--- config.mk ---
export PLATFORM = asap7
export DESIGN_NAME = switch_debounce_strobe
export DESIGN_NICKNAME = d
export VERILOG_FILES = /design/src/rtl/switch_debounce_strobe.sv
export SDC_FILE = /design/constraint.sdc
export NUM_CORES = 1
export LEC_CHECK = 0
export ABC_AREA = 0
export BUFFER_PORTS_ARGS = -buffer_cell BUFx2_ASAP7_75t_R
export CORE_MARGIN = 3
export CORE_UTILIZATION = 40
export CORNER = TC
export CTS_CLUSTER_SIZE = 16
export DETAILED_ROUTE_END_ITERATION = 16
export PLACE_DENSITY = 0.7
export REMOVE_ABC_BUFFERS = 1
export SETUP_SLACK_MARGIN = 2.0
export SLEW_MARGIN = 0
export SYNTH_ARGS = -nofsm -noshare
export SYNTH_HDL_FRONTEND = slang
export SYNTH_SLANG_ARGS = --single-unit
--- constraint.sdc ---
# times in ps, capacitances in fF
create_clock -name clk -period 290 [get_ports clk]
set_input_delay 58 -clock clk [delete_from_list [all_inputs] [get_ports clk]]
set_output_delay 58 -clock clk [all_outputs]
set_load 5 [all_outputs]
--- src/rtl/switch_debounce_strobe.sv ---
// Synchronising push-button debouncer that emits one enable strobe plus a captured data bit per accepted press.
// Optional auto-repeat while the button is held is compiled in with `define DEBOUNCE_AUTOREPEAT_EN.
module switch_debounce_strobe #(
    parameter int DEBOUNCE_CYCLES = 16,
    parameter int REPEAT_DELAY    = 64,
    parameter int REPEAT_PERIOD   = 16,
    parameter int CNT_W           = 8
) (
    input  logic       clk,
    input  logic       reset,
    input  logic       btn_raw,
    input  logic       d_raw,
    output logic       enable,
    output logic       d_out,
    output logic       btn_level,
    output logic [3:0] press_count,
    output logic [1:0] dbg_state
);

    typedef enum logic [1:0] {
        IDLE         = 2'd0,
        PRESS_WAIT   = 2'd1,
        PRESSED      = 2'd2,
        RELEASE_WAIT = 2'd3
    } state_e;

    localparam int MAX_DR    = (DEBOUNCE_CYCLES > REPEAT_DELAY) ? DEBOUNCE_CYCLES : REPEAT_DELAY;
    localparam int MAX_TICKS = (MAX_DR > REPEAT_PERIOD) ? MAX_DR : REPEAT_PERIOD;

    localparam logic [CNT_W-1:0] DB_LAST = CNT_W'(DEBOUNCE_CYCLES - 1);

    if (DEBOUNCE_CYCLES < 2) begin : g_bad_debounce
        $error("DEBOUNCE_CYCLES must be at least 2");
    end
    if ((MAX_TICKS - 1) > ((1 << CNT_W) - 1)) begin : g_bad_cnt_w
        $error("CNT_W too narrow for the longest interval");
    end

    // Two-flop synchronisers; only the *_s_q outputs reach the FSM.
    logic btn_meta_q, btn_s_q;
    logic d_meta_q, d_s_q;

    state_e           state_q, state_d;
    logic [CNT_W-1:0] cnt_q, cnt_d;
    logic             enable_q, enable_d;
    logic             d_out_q, d_out_d;
    logic [3:0]       press_count_q, press_count_d;
    logic             strobe;

`ifdef DEBOUNCE_AUTOREPEAT_EN
    localparam logic [CNT_W-1:0] RD_LAST = CNT_W'(REPEAT_DELAY - 1);
    localparam logic [CNT_W-1:0] RP_LAST = CNT_W'(REPEAT_PERIOD - 1);

    // 0 while waiting out the initial delay, 1 once periodic repeats have begun.
    logic             rep_phase_q, rep_phase_d;
    logic [CNT_W-1:0] rep_last;

    assign rep_last = rep_phase_q ? RP_LAST : RD_LAST;
`endif

    always_ff @(posedge clk) begin
        if (reset) begin
            btn_meta_q    <= 1'b0;
            btn_s_q       <= 1'b0;
            d_meta_q      <= 1'b0;
            d_s_q         <= 1'b0;
            state_q       <= IDLE;
            cnt_q         <= '0;
            enable_q      <= 1'b0;
            d_out_q       <= 1'b0;
            press_count_q <= 4'd0;
`ifdef DEBOUNCE_AUTOREPEAT_EN
            rep_phase_q   <= 1'b0;
`endif
        end else begin
            btn_meta_q    <= btn_raw;
            btn_s_q       <= btn_meta_q;
            d_meta_q      <= d_raw;
            d_s_q         <= d_meta_q;
            state_q       <= state_d;
            cnt_q         <= cnt_d;
            enable_q      <= enable_d;
            d_out_q       <= d_out_d;
            press_count_q <= press_count_d;
`ifdef DEBOUNCE_AUTOREPEAT_EN
            rep_phase_q   <= rep_phase_d;
`endif
        end
    end

    always_comb begin
        state_d       = state_q;
        cnt_d         = cnt_q;
        enable_d      = 1'b0;
        d_out_d       = d_out_q;
        press_count_d = press_count_q;
        strobe        = 1'b0;
`ifdef DEBOUNCE_AUTOREPEAT_EN
        rep_phase_d   = rep_phase_q;
`endif

        case (state_q)
            IDLE: begin
                if (btn_s_q) begin
                    state_d = PRESS_WAIT;
                    cnt_d   = '0;
                end
            end

            PRESS_WAIT: begin
                // Any low sample aborts; the next high restarts qualification from zero.
                if (!btn_s_q) begin
                    state_d = IDLE;
                end else if (cnt_q == DB_LAST) begin
                    state_d = PRESSED;
                    cnt_d   = '0;
                    strobe  = 1'b1;
`ifdef DEBOUNCE_AUTOREPEAT_EN
                    rep_phase_d = 1'b0;
`endif
                end else begin
                    cnt_d = cnt_q + CNT_W'(1);
                end
            end

            PRESSED: begin
                if (!btn_s_q) begin
                    state_d = RELEASE_WAIT;
                    cnt_d   = '0;
                end
`ifdef DEBOUNCE_AUTOREPEAT_EN
                else if (cnt_q == rep_last) begin
                    cnt_d       = '0;
                    strobe      = 1'b1;
                    rep_phase_d = 1'b1;
                end else begin
                    cnt_d = cnt_q + CNT_W'(1);
                end
`endif
            end

            RELEASE_WAIT: begin
                // A bounce back high returns to PRESSED silently.
                if (btn_s_q) begin
                    state_d = PRESSED;
                    cnt_d   = '0;
`ifdef DEBOUNCE_AUTOREPEAT_EN
                    rep_phase_d = 1'b0;
`endif
                end else if (cnt_q == DB_LAST) begin
                    state_d = IDLE;
                end else begin
                    cnt_d = cnt_q + CNT_W'(1);
                end
            end

            default: begin
                state_d = IDLE;
                cnt_d   = '0;
            end
        endcase

        if (strobe) begin
            enable_d      = 1'b1;
            d_out_d       = d_s_q;
            press_count_d = press_count_q + 4'd1;
        end
    end

    assign enable      = enable_q;
    assign d_out       = d_out_q;
    assign press_count = press_count_q;
    assign btn_level   = (state_q == PRESSED) || (state_q == RELEASE_WAIT);
    assign dbg_state   = state_q;

endmodule

==> flow_metrics.env, run 1 <==
export IMPL_tns_ps=0
export IMPL_drive_gt1_share_pct=37.2
export IMPL_period_share_pct=92.2
export IMPL_status="finished, final reports clean"
export IMPL_syn_area_um2=15.3
export IMPL_maxCapViolCount=0
export IMPL_crit_chain="OR4x2 > OR3x2 > OR4x2 > OAI21x1 > OA211x2"
export IMPL_critPathCaptureType="flop"
export IMPL_vias=1097
export IMPL_grt_pass1_vias=1026
export IMPL_setup_viol=0
export IMPL_dr_pass1_iters=2
export IMPL_synth_top_cell_by_area="DFFHQNx1"
export IMPL_dieArea_um2=148
export IMPL_grt_total_usage_pct=2.21
export IMPL_cp_arrival_ps=304
export IMPL_dr_first_iter_drc_count=49
export IMPL_critical_path_peak_fanout=7
export IMPL_avgSynthCellArea_um2=0.120
export IMPL_synth_seq_cells=20
export IMPL_cts_tree="done"
export IMPL_area_growth_pct=17.7
export IMPL_nets=150
export IMPL_die_x_um=12.2
export IMPL_powerDensity_mw_per_mm2=7140
export IMPL_drcViolationCount=0
export IMPL_cts_root_buf="BUFx2"
export IMPL_slew_headroom_pct=69.8
export IMPL_layout_commonest_cell="INVx1"
export IMPL_grt_pass1_wl_um=441
export IMPL_fmax_ghz=3.74
export IMPL_synthCells=127
export IMPL_dp_hpwl_um=216
export IMPL_cts_sinks=20
export IMPL_synth_top_area_share_pct=38.2
export IMPL_clock_skew_ps=4.88
export IMPL_cts_setup_buffers=0
export IMPL_crit_required_ps=326
export IMPL_die_h_um=12.2
export IMPL_avgRoutedWirePerCell_um=1.43
export IMPL_critPathLaunchType="flop"
export IMPL_synth_cell_types=27
export IMPL_yosys_area_share_simple_pct=27.2
export IMPL_synth_area_leaders="DFFHQNx1 (38%), INVx1 (6.3%), OA21x2 (6.0%), AO21x1 (5.7%), AND3x1 (5.2%)"
export IMPL_drtAntennaViolNets=0
export IMPL_worst_slew_pin_slew_ps=96.7
export IMPL_wl_um=270
export IMPL_rsz0062_at_grt="no"
export IMPL_port_buffers=12
export IMPL_clk_pin_slew_worst_paths_ps=37
export IMPL_insertion_delay_ps=48
export IMPL_hold_viol=0
export IMPL_core_area_um2=36.6
export IMPL_ctsHoldBuffers=0
export IMPL_ys_warnings_count=1
export IMPL_ir_drop_v=0.00174
export IMPL_gp_congestion=0.472
export IMPL_slowest_stage="OR4x2"
export IMPL_finalMaxSlewViolations=0
export IMPL_synthAdderAreaFrac_pct=0
export IMPL_cts_buffer_depth=2
export IMPL_ios=13
export IMPL_most_common_layout_cells="INVx1 (22), DFFHQNx1 (20), BUFx2 (15)"
export IMPL_overflow=0
export IMPL_via_per_inst=5.80
export IMPL_seq_area_frac_synth_pct=38.2
export IMPL_crit_path_max_incr_delay_ps=59
export IMPL_nFillCells=206
export IMPL_critPathKind="flop to flop"
export IMPL_crit_top_cell="OR4x2"
export IMPL_start_util_pct=41.8
export IMPL_htree_levels=1
export IMPL_placed_cells=185
export IMPL_multi_input_area_um2=8.00
export IMPL_cts_buffers=3
export IMPL_finalNonFillerCells=189
export IMPL_critPathTopFamily="simple AND/OR/NAND/NOR gates"
export IMPL_period_minus_slack_ps=267
export IMPL_cts_resized=0
export IMPL_synth_compound_area_share_pct=21.9
export IMPL_grt_max_degree=15
export IMPL_synth_xor_area_share_pct=3.34
export IMPL_finalPower_mw=0.128
export IMPL_rows=22
export IMPL_n_antenna_cell=0
export IMPL_hold_path_class="input pin to flop"
export IMPL_ff_latch_area_um2=5.83
export IMPL_p_leak_nw=17.7
export IMPL_synth_comb_area_leader="simple AND/OR/NAND/NOR gates"
export IMPL_worst_path_buf_inv=0
## routing by layer
metal	wire (µm)	vias up	track usage, %
M7	0	-	0
M6	0	0	0
M5	9	0	0.622
M4	30	11	1.38
M3	124	44	4.30
M2	106	579	4.48
M1	-	463	-
## worst register-to-register path, delay by kind of cell, from the launching register on
| kind | cells | stage delay, ps |
|---|---|---|
| flip-flops | 1 | 59 |
| AO/OA/AOI/OAI | 2 | 44 |
| AND/OR/NAND/NOR | 3 | 154 |
## logic make-up (layout without fill, tap and decap cells)
| kind of cell | count (synthesis) | in the layout |
|---|---|---|
| flops | 20 | 20 |
| compound gates | 31 | 31 |
| xor+xnor | 3 | 3 |
| buf+inv | 29 | 47 |
| simple gates | 44 | 44 |
## path summary, 6_finish.rpt
| path | cells after the start | slack, ps | start | end |
|---|---|---|---|---|
| min reg2reg | 1 | 48 | btn_meta_q$_SDFF_PP0_ | btn_s_q$_SDFF_PP0_ |
| min | 2 | 22 | btn_raw | btn_meta_q$_SDFF_PP0_ |
| max | 5 | 23 | cnt_q[3]$_SDFFE_PP0P_ | press_count[1]$_SDFFE_PP0P_ |
| max reg2reg | 5 | 23 | cnt_q[3]$_SDFFE_PP0P_ | press_count[1]$_SDFFE_PP0P_ |
## cell type report
cell class | instances | area share, %
clock inverter | 1 | 0.406
inverter | 24 | 6.00
multi-input combinational | 78 | 44.5
clock buffer | 3 | 1.22
tap | 44 | 7.14
sequential | 20 | 32.4
timing repair buffer | 19 | 8.27
## cells in the mapped netlist (all sizes together)
cell / count
AND2: 7
AND3: 9
AND4: 3
AND5: 1
AO21: 10
AO211: 1
AO221: 1
AO32: 1
AOI21: 1
BUF: 5
DFFHQN: 20
INV: 24
NAND2: 4
NOR2: 7
OA21: 9
OA211: 6
OAI21: 2
OR2: 2
OR3: 4
OR4: 5
OR5: 2
XNOR2: 3
## sequential cells by signal (all words and copies together), names as in the netlist
signal       cells
d_out            1
d_s_q            1
btn_meta_q       1
enable           1
press_count      4
cnt_q            8
btn_s_q          1
d_meta_q         1
dbg_state        2
## metrics by stage
| stage | hold WS (ps) | utilization, % | instance area (µm²) | worst slack [ps] |
|---|---|---|---|---|
| after CTS | 21.2 | 49.2 | 18.0 | 21.8 |
| after detailed placement | 49.2 | 48.4 | 17.7 | 22.8 |
| final | 21.9 | 49.2 | 18.0 | 22.6 |
| after global placement | 49.1 | 48.4 | 17.7 | 24.5 |
| after floorplan | 47.7 | - | 14.9 | 5.93 |
| after global routing | 19.4 | 49.2 | 18.0 | 15.8 |
## power breakdown
part / switching, mW / total (mW) / internal [mW]
clock network: 0.0261 / 0.0383 / 0.0122
registers: 0.000860 / 0.0824 / 0.0816
logic: 0.00401 / 0.00764 / 0.00361
total: 0.0310 / 0.128 / 0.0974
Note: power is estimated with default switching activity, not from simulation.
==> inputs of run 2 (changes only) <==
--- a/config.mk
+++ b/config.mk
@@ -8,11 +8,11 @@
 export ABC_AREA = 0
 export BUFFER_PORTS_ARGS = -buffer_cell BUFx2_ASAP7_75t_R
 export CORE_MARGIN = 3
-export CORE_UTILIZATION = 40
+export CORE_UTILIZATION = 25
 export CORNER = TC
 export CTS_CLUSTER_SIZE = 16
 export DETAILED_ROUTE_END_ITERATION = 16
-export PLACE_DENSITY = 0.7
+export PLACE_DENSITY = 0.52
 export REMOVE_ABC_BUFFERS = 1
 export SETUP_SLACK_MARGIN = 2.0
 export SLEW_MARGIN = 0
==> flow_metrics.env, run 2 (synthesis gave the netlist of run 1 again) <==
export IMPL_status="finished, final reports clean"
export IMPL_p_leak_nw=18.1
export IMPL_drive_gt1_share_pct=38.1
export IMPL_grt_pass1_wl_um=473
export IMPL_critPathKind="flop to flop"
export IMPL_grt_total_usage_pct=1.89
export IMPL_ctsHoldBuffers=0
export IMPL_period_share_pct=95.7
export IMPL_crit_required_ps=326
export IMPL_drcViolationCount=0
export IMPL_fmax_ghz=3.60
export IMPL_ios=13
export IMPL_clkPwrFrac_pct=31.7
export IMPL_gp_congestion=0.479
export IMPL_start_util_pct=26.0
export IMPL_avgRoutedWirePerCell_um=1.46
export IMPL_finalMaxSlewViolations=0
export IMPL_cts_tree="done"
export IMPL_htree_levels=1
export IMPL_die_h_um=13.8
export IMPL_n_antenna_cell=0
export IMPL_critPathCaptureType="flop"
export IMPL_hold_viol=0
export IMPL_grt_max_degree=13
export IMPL_hold_path_class="input pin to flop"
export IMPL_grt_pass1_vias=1024
export IMPL_dieArea_um2=191
export IMPL_drt_m2_wl_um=121
export IMPL_cts_setup_buffers=0
export IMPL_cts_sinks=20
export IMPL_slew_headroom_pct=72.5
export IMPL_cp_arrival_ps=313
export IMPL_critical_path_peak_fanout=7
export IMPL_nets=152
export IMPL_setup_ws_ps=12.3
export IMPL_post_dp_cell_area_um2=18.2
export IMPL_rsz0062_at_grt="no"
export IMPL_most_common_layout_cells="INVx1 (22), DFFHQNx1 (20), BUFx2 (15)"
export IMPL_area_growth_pct=21.4
export IMPL_rows=28
export IMPL_insertion_delay_ps=47
export IMPL_clock_skew_ps=3.62
export IMPL_place_ws_ps=14.4
export IMPL_clk_pin_slew_worst_paths_ps=34
export IMPL_dr_pass1_iters=2
export IMPL_top_register="cnt_q"
export IMPL_cts_buffer_depth=2
export IMPL_worst_slew_pin_slew_ps=88.1
export IMPL_internal_power_mw=0.102
export IMPL_port_buffers=12
export IMPL_switching_share_pct=22.7
export IMPL_largest_reg_flops=8
export IMPL_wl_m3_um=139
export IMPL_routed_top_layer="M5"
export IMPL_p_seq_share_pct=62.2
export IMPL_maxCapViolCount=0
export IMPL_dp_hpwl_um=234
export IMPL_core_area_um2=58.8
export IMPL_critPathLaunchType="flop"
export IMPL_layout_commonest_cell="INVx1"
export IMPL_cts_root_buf="BUFx2"
export IMPL_cts_buffers=3
export IMPL_powerDensity_mw_per_mm2=7150
export IMPL_ir_drop_v=0.00151
export IMPL_wl_um=296
export IMPL_tns_ps=0
export IMPL_dr_first_iter_drc_count=37
export IMPL_vias=1122
export IMPL_dr_wl_m4_um=24
export IMPL_die_x_um=13.8
export IMPL_p_switching_mw=0.0301
export IMPL_overflow=0
export IMPL_setup_viol=0
export IMPL_utilization_pct=31.5
export IMPL_via_per_inst=5.53
export IMPL_cts_resized=0
export IMPL_combPwrFrac_pct=6.0
export IMPL_reg2reg_from="cnt_q[3]$_SDFFE_PP0P_"
export IMPL_startpoint="cnt_q[3]$_SDFFE_PP0P_"
export IMPL_min_delay_start="btn_raw"
export IMPL_period_minus_slack_ps=278
export IMPL_drtAntennaViolNets=0
export IMPL_stdcell_area_um2=18.5
[run 2: cell types whose count changed in the layout (fill, tap and decap cells not counted)]
cell    previous run  this run
BUFx4f             0         1
INVx3              1         0
BUFx3              7         9
[run 2: critical path: stages (launching register included)]
cell      delay, ps
DFFHQNx1         60
OR4x2            56
OR3x2            47
OR4x2            59
OAI21x1          15
OA211x2          28
[run 2: stage by stage]
step	hold slack, ps	std cells	power (mW)
floorplan	47.7	122	0.0913
global placement	49.0	199	0.0942
detailed placement	49.1	199	0.0942
CTS	21.9	203	0.134
global route	20.1	203	0.136
finish	23.8	203	0.133
[run 2: worst paths after layout]
check | cells after the start | endpoint | slack, ps
setup reg to reg | 5 | press_count[1]$_SDFFE_PP0P_ | 12
setup / recovery | 5 | press_count[1]$_SDFFE_PP0P_ | 12
hold / removal | 2 | btn_meta_q$_SDFF_PP0_ | 24
hold reg to reg | 1 | btn_s_q$_SDFF_PP0_ | 48
[run 2: cell type report]
type | count | area, µm²
Tap cell | 56 | 1.63
Clock buffer | 4 | 0.335
Fill cell | 295 | 40.2
Timing Repair Buffer | 21 | 1.66
Inverter | 24 | 1.08
Multi-Input combinational cell | 78 | 8.00
Sequential cell | 20 | 5.83
[run 2: power groups by stage]
stage	combinational [mW]	sequential [mW]	clock, mW
after floorplan	0.00515	0.0862	0
after CTS	0.00806	0.0825	0.0433
after global routing	0.00843	0.0825	0.0451
final	0.00800	0.0825	0.0421
after global placement	0.00803	0.0861	0
after detailed placement	0.00804	0.0861	0
[run 2: layer usage]
layer  up-vias  GRT usage (%)
M3          42           3.56
M2         601           3.87
M1         468              -
M5           0          0.684
M6           0              0
M7           -              0
M4          11           1.12
